**src/rtl/fletcher_frame_appender_pkg.sv**
```systemverilog
// Shared widths and FSM encoding for the Fletcher-32 frame appender.
package fletcher_frame_appender_pkg;

    localparam int FletcherWidth = 32;
    localparam int HalfWidth     = FletcherWidth / 2;

    typedef enum logic [2:0] {
        CLEAR   = 3'd0,
        PASS    = 3'd1,
        DRAIN   = 3'd2,
        EMIT_HI = 3'd3,
        EMIT_LO = 3'd4
    } state_t;

endpackage

```
**src/rtl/FletcherChecksum.sv**
```systemverilog
// Fletcher checksum core: one input register stage plus one accumulate stage,
// so dout reflects a word two cycles after it is presented with en high.
module FletcherChecksum #(
    parameter int Width = 32
) (
    input  logic               clk,
    input  logic               rst,
    input  logic               en,
    input  logic [Width/2-1:0] din,
    output logic [Width-1:0]   dout
);
    localparam int H = Width / 2;

    logic [H-1:0] din_q;
    logic         en_q;
    logic [H-1:0] sum1;
    logic [H-1:0] sum2;
    logic [H-1:0] sum1_nxt;
    logic [H-1:0] sum2_nxt;

    // Operands stay below 2^H-1 except din, so one conditional subtract
    // is enough for the ones'-complement style modulo.
    function automatic logic [H-1:0] add_mod(input logic [H-1:0] a, input logic [H-1:0] b);
        logic [H:0] s;
        s = {1'b0, a} + {1'b0, b};
        if (s >= {1'b0, {H{1'b1}}})
            s = s - {1'b0, {H{1'b1}}};
        return s[H-1:0];
    endfunction

    always_comb begin
        sum1_nxt = add_mod(sum1, din_q);
        sum2_nxt = add_mod(sum2, sum1_nxt);
    end

    always_ff @(posedge clk) begin
        if (rst) begin
            din_q <= '0;
            en_q  <= 1'b0;
            sum1  <= '0;
            sum2  <= '0;
        end else begin
            din_q <= din;
            en_q  <= en;
            if (en_q) begin
                sum1 <= sum1_nxt;
                sum2 <= sum2_nxt;
            end
        end
    end

    assign dout = {sum2, sum1};

endmodule

```
**src/rtl/fletcher_frame_appender.sv**
```systemverilog
// Forwards a 16-bit payload stream unchanged and closes each frame with its
// Fletcher-32 checksum (high word, then low word carrying m_last).
module fletcher_frame_appender
    import fletcher_frame_appender_pkg::*;
#(
    parameter int CksumLatency = 2,
    parameter int MaxWords     = 16384
) (
    input  logic                 clk,
    input  logic                 rst,
    input  logic                 s_valid,
    output logic                 s_ready,
    input  logic [HalfWidth-1:0] s_data,
    input  logic                 s_last,
    output logic                 m_valid,
    input  logic                 m_ready,
    output logic [HalfWidth-1:0] m_data,
    output logic                 m_last,
    output logic                 trunc
);
    localparam int CntW = $clog2(MaxWords + 1);
    localparam int LatW = $clog2(CksumLatency + 1);

    state_t                   state;
    state_t                   state_n;
    logic [CntW-1:0]          word_cnt;
    logic [LatW-1:0]          lat_cnt;
    logic                     hs;
    logic                     at_max;
    logic                     frame_end;
    logic                     core_en;
    logic                     core_rst;
    logic [FletcherWidth-1:0] dout;

    assign at_max    = (word_cnt == CntW'(MaxWords - 1));
    assign hs        = (state == PASS) && s_valid && m_ready;
    assign frame_end = hs && (s_last || at_max);
    assign core_rst  = rst || (state == CLEAR);

    always_comb begin
        state_n = state;
        s_ready = 1'b0;
        m_valid = 1'b0;
        m_data  = '0;
        m_last  = 1'b0;
        core_en = 1'b0;
        if (!rst) begin
            case (state)
                CLEAR:   state_n = PASS;
                PASS: begin
                    m_valid = s_valid;
                    s_ready = m_ready;
                    m_data  = s_data;
                    core_en = hs;
                    if (frame_end)
                        state_n = DRAIN;
                end
                DRAIN:   if (lat_cnt == '0) state_n = EMIT_HI;
                EMIT_HI: begin
                    m_valid = 1'b1;
                    m_data  = dout[FletcherWidth-1:HalfWidth];
                    if (m_ready)
                        state_n = EMIT_LO;
                end
                EMIT_LO: begin
                    m_valid = 1'b1;
                    m_data  = dout[HalfWidth-1:0];
                    m_last  = 1'b1;
                    if (m_ready)
                        state_n = CLEAR;
                end
                default: state_n = CLEAR;
            endcase
        end
    end

    always_ff @(posedge clk) begin
        if (rst) begin
            state    <= CLEAR;
            word_cnt <= '0;
            lat_cnt  <= '0;
            trunc    <= 1'b0;
        end else begin
            state <= state_n;
            case (state)
                CLEAR: word_cnt <= '0;
                PASS: if (hs) begin
                    word_cnt <= word_cnt + CntW'(1);
                    if (frame_end)
                        lat_cnt <= LatW'(CksumLatency - 1);
                    // s_last on the limit word is a normal close, not a truncation
                    if (at_max && !s_last)
                        trunc <= 1'b1;
                end
                DRAIN: if (lat_cnt != '0) lat_cnt <= lat_cnt - LatW'(1);
                default: ;
            endcase
        end
    end

    FletcherChecksum #(
        .Width (FletcherWidth)
    ) u_cksum (
        .clk  (clk),
        .rst  (core_rst),
        .en   (core_en),
        .din  (s_data),
        .dout (dout)
    );

endmodule

```
**config.mk**
```make
export PLATFORM = ihp-sg13g2
export DESIGN_NAME = fletcher_frame_appender
export DESIGN_NICKNAME = d
export VERILOG_FILES = /design/src/rtl/fletcher_frame_appender_pkg.sv /design/src/rtl/FletcherChecksum.sv /design/src/rtl/fletcher_frame_appender.sv
export SDC_FILE = /design/constraint.sdc
export NUM_CORES = 1
export LEC_CHECK = 0
export ABC_CLOCK_PERIOD_IN_PS = 4900
export BUFFER_PORTS_ARGS = -buffer_cell sg13g2_buf_2
export CAP_MARGIN = 20
export CORE_MARGIN = 18
export CORE_UTILIZATION = 25
export CTS_BUF_LIST = sg13g2_buf_2
export DETAILED_ROUTE_END_ITERATION = 6
export PLACE_DENSITY = 0.38
export SLEW_MARGIN = 10
export SYNTH_ARGS = -nofsm -noshare
export SYNTH_HDL_FRONTEND = slang
export SYNTH_HIERARCHICAL = 1
export SYNTH_SLANG_ARGS = --single-unit
```
**constraint.sdc**
```tcl
create_clock -name clk -period 4.9 [get_ports clk]
set_input_delay 0.245 -clock clk [delete_from_list [all_inputs] [get_ports clk]]
set_output_delay 0.245 -clock clk [all_outputs]
set_load 0.05 [all_outputs]
```
==> results.sh, run 1 <==
export IMPL_p_sw_share_pct=23.7
export IMPL_fin_ws_ps=338
export IMPL_ys_seq_area_share_pct=25.2
export IMPL_powerDensity_nw_per_um2=79.1
export IMPL_grt_pass1_wl_um=55800
export IMPL_crit_type="register to register"
export IMPL_num_fill_cells=3806
export IMPL_critPathRequiredTime_ps=5160
export IMPL_core_area_um2=53700
export IMPL_start_util_pct=25.4
export IMPL_cts_root_buf="buf_2"
export IMPL_fin_util_pct=28.3
export IMPL_finalNetCount=1281
export IMPL_cap_viol_max_count=0
export IMPL_start_kind="register"
export IMPL_vias_per_cell=6.34
export IMPL_p_clk_share_pct=20.7
export IMPL_cts_max_level=4
export IMPL_hold_class="input pin to register"
export IMPL_comb_power_share_pct=14.3
export IMPL_drc=0
export IMPL_dieArea_um2=72600
export IMPL_skew_ps=38.9
export IMPL_grt_total_usage_pct=6.69
export IMPL_synth_cell_area_um2=13600
export IMPL_worstHoldStart="s_data[15]"
export IMPL_grt_max_degree=17
export IMPL_area_growth_pct=11.7
export IMPL_n_tap_cell=0
export IMPL_num_vias=8042
export IMPL_drt_pass1_iterations=4
export IMPL_path_clk_slew_ps=70
export IMPL_ant_nets=0
export IMPL_worstMarginPinSlew_ps=443
export IMPL_critical_path_top_delay_family="compound AO/OA/AOI/OAI gates"
export IMPL_period_needed_ps=4560
export IMPL_r2r_end="u_cksum/sum2[3]$_SDFFE_PP0P_"
export IMPL_n_antenna_cell=0
export IMPL_arrival_ps=4820
export IMPL_setup_viol=0
export IMPL_power_internal_uw=914
export IMPL_dp_slack_ps=-5.19
export IMPL_antenna_found_initial=0
export IMPL_seqPwrFrac_pct=65.0
export IMPL_clk_path_buf_depth=2
export IMPL_avgSynthCellArea_um2=12.7
export IMPL_holdPathEnd="u_cksum/din_q[15]$_SDFF_PP0_"
export IMPL_wl_metal2_um=18000
export IMPL_yosysWarnings=4
export IMPL_ys_seq_elements=70
export IMPL_die_h_um=269
export IMPL_r2r_cells=29
export IMPL_rows=61
export IMPL_p_switching_uw=285
export IMPL_cpMostUsedCell="buf_2"
export IMPL_synth_cell_types=39
export IMPL_grt_pass1_vias=8266
export IMPL_mostFrequentLayoutCells="nor2_1, buf_1, buf_2"
export IMPL_timing_fmax_mhz=219
export IMPL_slew_headroom_pct=82.3
export IMPL_cts_buffers=17
export IMPL_cp_max_fo=8
export IMPL_final_cells=1268
export IMPL_leakage_uw=2.43
export IMPL_dr_wl_metal4_um=668
export IMPL_fin_tns_setup_ps=0
export IMPL_reg2reg_from="u_cksum/din_q[1]$_SDFF_PP0_"
export IMPL_peakVddDrop_v=0.00134
export IMPL_period_share_pct=93.1
export IMPL_finalWeightedCongestion=0.458
export IMPL_synthCells=1069
export IMPL_layout_drive_gt1_share_pct=9.38
export IMPL_final_hold_violation_count=0
export IMPL_outcome="finished with violations"
export IMPL_violations="fanout limit"
export IMPL_drv_fanout=1
export IMPL_clock_latency_ps=400
export IMPL_cts_sinks=70
export IMPL_drt_total_wl_um=36700
export IMPL_hold_path_depth=2
export IMPL_drt_iter0_drc=341
export IMPL_critPathMaxStageDelay_ps=260
export IMPL_cts_tree="done"
export IMPL_dp_hpwl_um=29500
export IMPL_critPathBufInv=7
export IMPL_wl_metal3_um=18100
export IMPL_slowest_stage="a221oi_1"
export IMPL_dp_cells=1194
export IMPL_end_kind="register"
export IMPL_mostFrequentLayoutCell="nor2_1"
export IMPL_grt_overflow_total=0
export IMPL_r2r_slack_ps=340
export IMPL_maxSlewViolCount=0
export IMPL_wl_per_cell_um=29.0
export IMPL_io_pins=41
export IMPL_die_w_um=269
export IMPL_numPortBuffers=40
==> sequential cells by signal, summed over array words and instances (netlist names) <==
signal / count
u_cksum/din_q: 16
u_cksum/sum1: 16
u_cksum/sum2: 16
word_cnt: 15
state: 3
lat_cnt: 2
trunc: 1
u_cksum/en_q: 1
==> cell type report <==
cell class                 instances  area, um^2  share of cell area, %
multi-input combinational        867        9110                   59.9
tie                               70         508                   3.34
clock buffer                      17         154                   1.01
timing repair buffer             203        1770                   11.7
clock inverter                    10        54.4                  0.358
sequential                        70        3430                   22.6
inverter                          31         172                   1.13
==> cells in the mapped netlist <==
cell | instances | area (um^2)
and2_1 | 49 | 445
nor2_2 | 3 | 32.7
a21o_2 | 1 | 14.5
and3_1 | 9 | 114
buf_8 | 8 | 189
a21oi_2 | 4 | 58.1
nor3_1 | 44 | 399
a221oi_1 | 40 | 581
buf_4 | 5 | 72.6
inv_2 | 2 | 14.5
mux2_1 | 36 | 653
dfrbpq_1 | 70 | 3430
inv_1 | 29 | 158
and3_2 | 4 | 50.8
tiehi | 2 | 14.5
or2_1 | 24 | 218
xnor2_1 | 45 | 653
or3_2 | 2 | 29.0
a21o_1 | 30 | 381
xor2_1 | 25 | 363
a21oi_1 | 54 | 490
o21ai_1 | 68 | 617
buf_1 | 68 | 494
nand3_1 | 32 | 290
a22oi_1 | 39 | 423
nand2_2 | 2 | 21.8
and4_1 | 16 | 232
nand3b_1 | 16 | 203
nor3_2 | 4 | 65.3
nand4_1 | 18 | 196
nor2_1 | 127 | 922
nor2b_1 | 32 | 290
nand2_1 | 80 | 581
nor4_1 | 18 | 196
or4_1 | 6 | 87.1
buf_2 | 18 | 163
nand2b_1 | 21 | 191
or3_1 | 12 | 152
nor4_2 | 6 | 131
==> worst max path at each step <==
stage                                    endpoint                         start  depth (start not counted)
detailed placement   u_cksum/sum2[3]$_SDFFE_PP0P_   u_cksum/din_q[1]$_SDFF_PP0_                         24
floorplan           u_cksum/sum2[12]$_SDFFE_PP0P_  u_cksum/sum1[1]$_SDFFE_PP0P_                         29
global route         u_cksum/sum2[3]$_SDFFE_PP0P_   u_cksum/din_q[1]$_SDFF_PP0_                         30
CTS                  u_cksum/sum2[3]$_SDFFE_PP0P_   u_cksum/din_q[1]$_SDFF_PP0_                         26
finish               u_cksum/sum2[3]$_SDFFE_PP0P_   u_cksum/din_q[1]$_SDFF_PP0_                         29
global placement     u_cksum/sum2[3]$_SDFFE_PP0P_   u_cksum/din_q[1]$_SDFF_PP0_                         24
==> worst register-to-register path, delay by kind of cell, from the launching register on <==
kind | cells | stage delay [ps]
DFF | 1 | 240
AOI/OAI and AO/OA | 10 | 1420
buffers and inverters | 7 | 900
xor gates and xnor gates | 1 | 240
and+or+nand+nor | 8 | 1130
muxes | 3 | 530
==> power by group through the flow <==
stage                     clock, uW  combinational [uW]  sequential [uW]
after global routing            285                 192              780
after floorplan                   0                 123              793
final                           248                 172              782
after CTS                       261                 166              780
after detailed placement          0                 162              799
after global placement            0                 163              799
==> stage by stage <==
| stage | power, uW | instance area (um^2) | hold slack (ps) |
|---|---|---|---|
| after floorplan | 916 | 14100 | 266 |
| after global placement | 962 | 14500 | 284 |
| after detailed placement | 961 | 14500 | 281 |
| after CTS | 1210 | 14800 | 0.330 |
| after global routing | 1260 | 15200 | 18.1 |
| final | 1200 | 15200 | 74.4 |
==> layer usage <==
layer   part of all wire, %  up-vias  GRT usage [%]
Metal4                  1.8        8         0.0891
Metal3                   49      133           12.0
Metal5                0.063        -              0
Metal2                   49     3773           14.9
Metal1                    -     4128              -
==> cells by family after synthesis <==
group | synth area share, %
simple gates | 35.6
compound gates | 18.8
buf+inv | 8.01
xor+xnor | 7.46
flops | 25.2
mux | 4.80
other cells | 0.107
==> what timing repair did <==
| action | 4_1_cts | 5_1_grt |
|---|---|---|
| pin swaps | 2 | 19 |
| hold buffers | 7 | 9 |
| setup endpoints to repair | 2 | 15 |
| gates resized for setup | 0 | 7 |
| setup buffers | 4 | 27 |
| hold endpoints to repair | 7 | 9 |
Power figures use the tool's default switching activity.
==> run 2, diff against run 1 <==
CTS_BUF_LIST = sg13g2_buf_16   (was sg13g2_buf_2)
==> run 2 against run 1 <==
The flow still finishes with violations (fanout limit). Critical path depth unchanged. Clock skew is 15 ps lower. Clock power rose to 3.0 times the previous value. Largest power group unchanged.
==> results.sh, run 2 (synthesis results as in run 1) <==
export IMPL_outcome="finished with violations"
export IMPL_violations="fanout limit"
export IMPL_drt_total_wl_um=36700
export IMPL_grt_total_usage_pct=6.71
export IMPL_critPathRequiredTime_ps=5020
export IMPL_maxSlewViolCount=0
export IMPL_clk_path_buf_depth=2
export IMPL_dieArea_um2=72600
export IMPL_n_antenna_cell=0
export IMPL_leakage_uw=2.42
export IMPL_worstMarginPinSlew_ps=434
export IMPL_powerDensity_nw_per_um2=109
export IMPL_fin_ws_ps=353
export IMPL_cts_sinks=70
export IMPL_numPortBuffers=40
export IMPL_path_clk_slew_ps=20
export IMPL_cts_root_buf="buf_16"
export IMPL_cts_max_level=4
export IMPL_vias_per_cell=6.33
export IMPL_hold_class="input pin to register"
export IMPL_cap_viol_max_count=0
export IMPL_highest_signal_layer="Metal5"
export IMPL_cts_buffers=17
export IMPL_crit_type="register to register"
export IMPL_grt_pass1_vias=8226
export IMPL_antenna_found_initial=0
export IMPL_layout_drive_gt1_share_pct=9.39
export IMPL_drc=0
export IMPL_cpMostUsedCell="buf_2"
export IMPL_wl_metal3_um=18000
export IMPL_end_kind="register"
export IMPL_wl_per_cell_um=29.2
export IMPL_period_needed_ps=4550
export IMPL_period_share_pct=92.8
export IMPL_dr_wl_metal4_um=746
export IMPL_peakVddDrop_v=0.00129
export IMPL_die_h_um=269
export IMPL_die_w_um=269
export IMPL_core_area_um2=53700
export IMPL_timing_fmax_mhz=220
export IMPL_drt_iter0_drc=342
export IMPL_slew_headroom_pct=82.7
export IMPL_cp_max_fo=8
export IMPL_fin_tns_setup_ps=0
export IMPL_io_pins=41
export IMPL_skew_ps=24.2
export IMPL_holdBufCountCts=0
export IMPL_grt_max_degree=17
export IMPL_mostFrequentLayoutCells="nor2_1, buf_1, nand2_1"
export IMPL_mostFrequentLayoutCell="nor2_1"
export IMPL_start_kind="register"
export IMPL_cts_tree="done"
export IMPL_arrival_ps=4660
export IMPL_reg_top3="u_cksum/din_q (16), u_cksum/sum1 (16), u_cksum/sum2 (16)"
export IMPL_start_util_pct=25.4
export IMPL_rows=61
export IMPL_wl_metal2_um=17900
export IMPL_slowest_stage="a221oi_1"
export IMPL_ant_nets=0
export IMPL_holdWs_ps=170
export IMPL_finalWeightedCongestion=0.458
export IMPL_final_hold_violation_count=0
export IMPL_grt_overflow_total=0
export IMPL_clock_latency_ps=240
export IMPL_area_growth_pct=14.6
export IMPL_n_tap_cell=0
export IMPL_num_vias=7959
export IMPL_setup_viol=0
export IMPL_dp_slack_ps=-5.19
export IMPL_drv_fanout=1
export IMPL_grt_pass1_wl_um=55700
export IMPL_drt_pass1_iterations=5
export IMPL_finalNetCount=1270
export IMPL_critPathMaxStageDelay_ps=260
export IMPL_dp_hpwl_um=29500
## run 2: changes by cell type in the layout (fill, tap and decap cells not counted), sizes merged
cell and change:
buf +5, dlygate4sd3 -16
## run 2: worst paths after layout
| check | startpoint | endpoint | slack (ps) | cells after the start |
|---|---|---|---|---|
| setup / recovery | u_cksum/din_q[1]$_SDFF_PP0_ | u_cksum/sum2[3]$_SDFFE_PP0P_ | 350 | 29 |
| hold / removal | rst | trunc$_SDFFE_PP0P_ | 170 | 2 |
| setup reg to reg | u_cksum/din_q[1]$_SDFF_PP0_ | u_cksum/sum2[3]$_SDFFE_PP0P_ | 350 | 29 |
| hold reg to reg | trunc$_SDFFE_PP0P_ | trunc$_SDFFE_PP0P_ | 290 | 2 |
## run 2: per-layer routing
| metal | up-vias | global-route usage, % |
|---|---|---|
| Metal2 | 3719 | 14.9 |
| Metal3 | 128 | 12.0 |
| Metal5 | - | 0 |
| Metal4 | 2 | 0.137 |
| Metal1 | 4110 | - |
## run 2: what timing repair did
action                     4_1_cts  5_1_grt
resized for setup                0        7
setup buffers                    4       32
pin swaps                        2       21
setup endpoints to repair        2       15
## run 2: report_power, final
| part | internal [uW] | switching, uW |
|---|---|---|
| sequential | 784 | 8.33 |
| clock | 506 | 241 |
| combinational | 61.3 | 104 |
## run 2: final cells by class
type | instances | area, um^2
timing repair buffer | 192 | 1550
clock buffer | 17 | 771
fill | 3776 | 38100
inverter | 31 | 172
tie | 70 | 508
sequential | 70 | 3430
multi-input combinational | 867 | 9110
clock inverter | 10 | 54.4
## run 2: worst max-delay path: cells and delay by family, from the launching register on
family / cells / cell delay (ps)
AOI/OAI and AO/OA: 10 / 1490
and+or+nand+nor: 8 / 1100
buffers and inverters: 7 / 900
muxes: 3 / 530
DFF: 1 / 220
xor gates and xnor gates: 1 / 200
## run 2: stage by stage
stage                     utilization (%)  area, um^2  instances  total power, uW
after floorplan                         -       14100       1137              916
after global placement               26.9       14500       1194              962
after detailed placement             26.9       14500       1194              961
after CTS                            28.5       15300       1225             1720
after global routing                 29.1       15600       1257             1780
final                                29.1       15600       1257             1710
==> run 3, diff against run 2 <==
CORE_UTILIZATION = 62   (was 25)
PLACE_DENSITY = 0.8   (was 0.38)
==> run 3 against run 2 <==
Sequential power hardly changed. Combinational power down 4%. Count of clock-buffer cells in the layout unchanged. Largest cell class unchanged. The run still ends with fanout limit unresolved. Sequential share of layout area rose by 0.38 points. Total power fell by 2.1%.
==> results.sh, run 3 (synthesis results as in run 1) <==
export IMPL_antenna_found_initial=0
export IMPL_cts_max_level=4
export IMPL_p_clk_share_pct=43.1
export IMPL_vias_per_cell=6.59
export IMPL_die_h_um=184
export IMPL_ant_nets=0
export IMPL_p_switching_uw=322
export IMPL_end_kind="register"
export IMPL_slowest_stage="a221oi_1"
export IMPL_metal4_usage_pct=0.225
export IMPL_wl_per_cell_um=24.1
export IMPL_leakage_uw=0.441
export IMPL_start_kind="register"
export IMPL_layout_drive_gt1_share_pct=8.82
export IMPL_cts_root_buf="buf_16"
export IMPL_critPathBufInv=6
export IMPL_hold_class="input pin to register"
export IMPL_drv_fanout=1
export IMPL_dieArea_um2=33900
export IMPL_num_vias=8077
export IMPL_n_antenna_cell=0
export IMPL_rows=38
export IMPL_peakVddDrop_v=0.00435
export IMPL_core_area_um2=21200
export IMPL_grt_total_usage_pct=11.6
export IMPL_cp_max_fo=8
export IMPL_slew_headroom_pct=84.3
export IMPL_drt_iter0_drc=551
export IMPL_grt_pass1_wl_um=46500
export IMPL_num_fill_cells=1073
export IMPL_numPortBuffers=40
export IMPL_critPathMaxStageDelay_ps=340
export IMPL_cts_sinks=70
export IMPL_finalWeightedCongestion=0.503
export IMPL_grt_pass1_vias=7572
export IMPL_critPathRequiredTime_ps=4990
export IMPL_cpMostUsedCell="a221oi_1"
export IMPL_cts_tree="done"
export IMPL_clock_latency_ps=230
export IMPL_violations="fanout limit"
export IMPL_holdBufCountCts=0
export IMPL_start_util_pct=64.1
export IMPL_mostFrequentLayoutCells="nor2_1, buf_1, nand2_1"
export IMPL_grt_busiest_layer="Metal2"
export IMPL_skew_ps=30.9
export IMPL_power_internal_uw=1350
export IMPL_grt_overflow_total=0
export IMPL_maxSlewViolCount=0
export IMPL_arrival_ps=4830
export IMPL_crit_type="register to register"
export IMPL_drt_total_wl_um=29600
export IMPL_powerDensity_nw_per_um2=109
export IMPL_comb_power_share_pct=9.5
export IMPL_power_uw=1670
export IMPL_dp_hpwl_um=22700
export IMPL_setup_viol=0
export IMPL_use_metal2_pct=27.7
export IMPL_finalNetCount=1238
export IMPL_io_pins=41
export IMPL_timing_fmax_mhz=211
export IMPL_die_w_um=184
export IMPL_period_needed_ps=4740
export IMPL_period_share_pct=96.7
export IMPL_path_clk_slew_ps=30
export IMPL_final_hold_violation_count=0
export IMPL_fin_util_pct=72.2
export IMPL_clk_path_buf_depth=2
export IMPL_outcome="finished with violations"
export IMPL_mostFrequentLayoutCell="nor2_1"
export IMPL_cts_buffers=17
export IMPL_worstMarginPinSlew_ps=394
export IMPL_metal3_usage_pct=19.3
export IMPL_reg_top3="u_cksum/din_q (16), u_cksum/sum1 (16), u_cksum/sum2 (16)"
export IMPL_p_sw_share_pct=19.3
export IMPL_critical_path_top_delay_family="compound AO/OA/AOI/OAI gates"
export IMPL_drt_pass1_iterations=5
export IMPL_n_tap_cell=0
export IMPL_area_growth_pct=12.6
export IMPL_cap_viol_max_count=0
export IMPL_drc=0
export IMPL_holdWs_ps=170
export IMPL_seqPwrFrac_pct=47.4
export IMPL_grt_max_degree=17
[run 3: metrics by stage]
stage / area (um^2) / worst slack [ps] / std cells / TNS, ps
floorplan: 14100 / 820 / 1137 / 0
global placement: 14100 / 34.7 / 1153 / 0
detailed placement: 14100 / -134 / 1153 / -730
CTS: 15000 / 21.2 / 1183 / 0
global route: 15300 / -127 / 1225 / -349
finish: 15300 / 163 / 1225 / 0
[run 3: worst register-to-register path, stage by stage, from the launching register on]
cell      delay, ps
dfrbpq_1        240
nand2_1         150
a21o_1          180
a221oi_1        310
and3_1          210
a221oi_1         70
buf_2           120
nor3_1          180
a21o_1          220
buf_1           190
buf_1           170
a221oi_1        160
nand2b_1        160
a221oi_1        340
buf_1           150
buf_1            80
a21o_1          120
a21oi_1          70
o21ai_1         130
mux2_1          180
and3_2          180
and4_1          220
or3_1           160
buf_4           150
a221oi_1         80
nor2_1           90
mux2_1          180
mux2_1          130
[run 3: worst paths after layout]
kind                                                    from                            to  slack (ps)  cells past startpoint
worst max-delay path            u_cksum/sum1[7]$_SDFFE_PP0P_  u_cksum/sum2[5]$_SDFFE_PP0P_         160                     27
worst min-delay path                               s_data[0]   u_cksum/din_q[0]$_SDFF_PP0_         170                      2
worst max register to register  u_cksum/sum1[7]$_SDFFE_PP0P_  u_cksum/sum2[5]$_SDFFE_PP0P_         160                     27
worst min register to register     word_cnt[11]$_SDFFE_PP0P_     word_cnt[11]$_SDFFE_PP0P_         290                      2
[run 3: repair_timing]
action,CTS,global route
endpoints found under the setup margin,12,15
setup buffers,3,42
pin swaps,2,28
gates resized for setup,0,11
gates cloned,0,0
[run 3: power by group through the flow]
stage	Clock (uW)	Sequential (uW)	Combinational [uW]
floorplan	0	793	123
global placement	0	798	150
CTS	726	792	153
finish	720	792	159
global route	758	792	175
detailed placement	0	798	152
[run 3: routing by layer]
layer / vias up / wire length, um / part of all wire, %
Metal5: - / 2 / 0.0068
Metal4: 2 / 1790 / 6.0
Metal3: 340 / 13600 / 46
Metal2: 3692 / 14200 / 48
Metal1: 4043 / - / -
[run 3: final cells by class]
cell class | instances | area (um^2) | share of cell area, %
Timing Repair Buffer | 160 | 1270 | 8.30
Clock buffer | 17 | 771 | 5.03
Tie cell | 70 | 508 | 3.31
Inverter | 31 | 172 | 1.12
Clock inverter | 10 | 54.4 | 0.355
Sequential cell | 70 | 3430 | 22.4
Multi-Input combinational cell | 867 | 9120 | 59.5
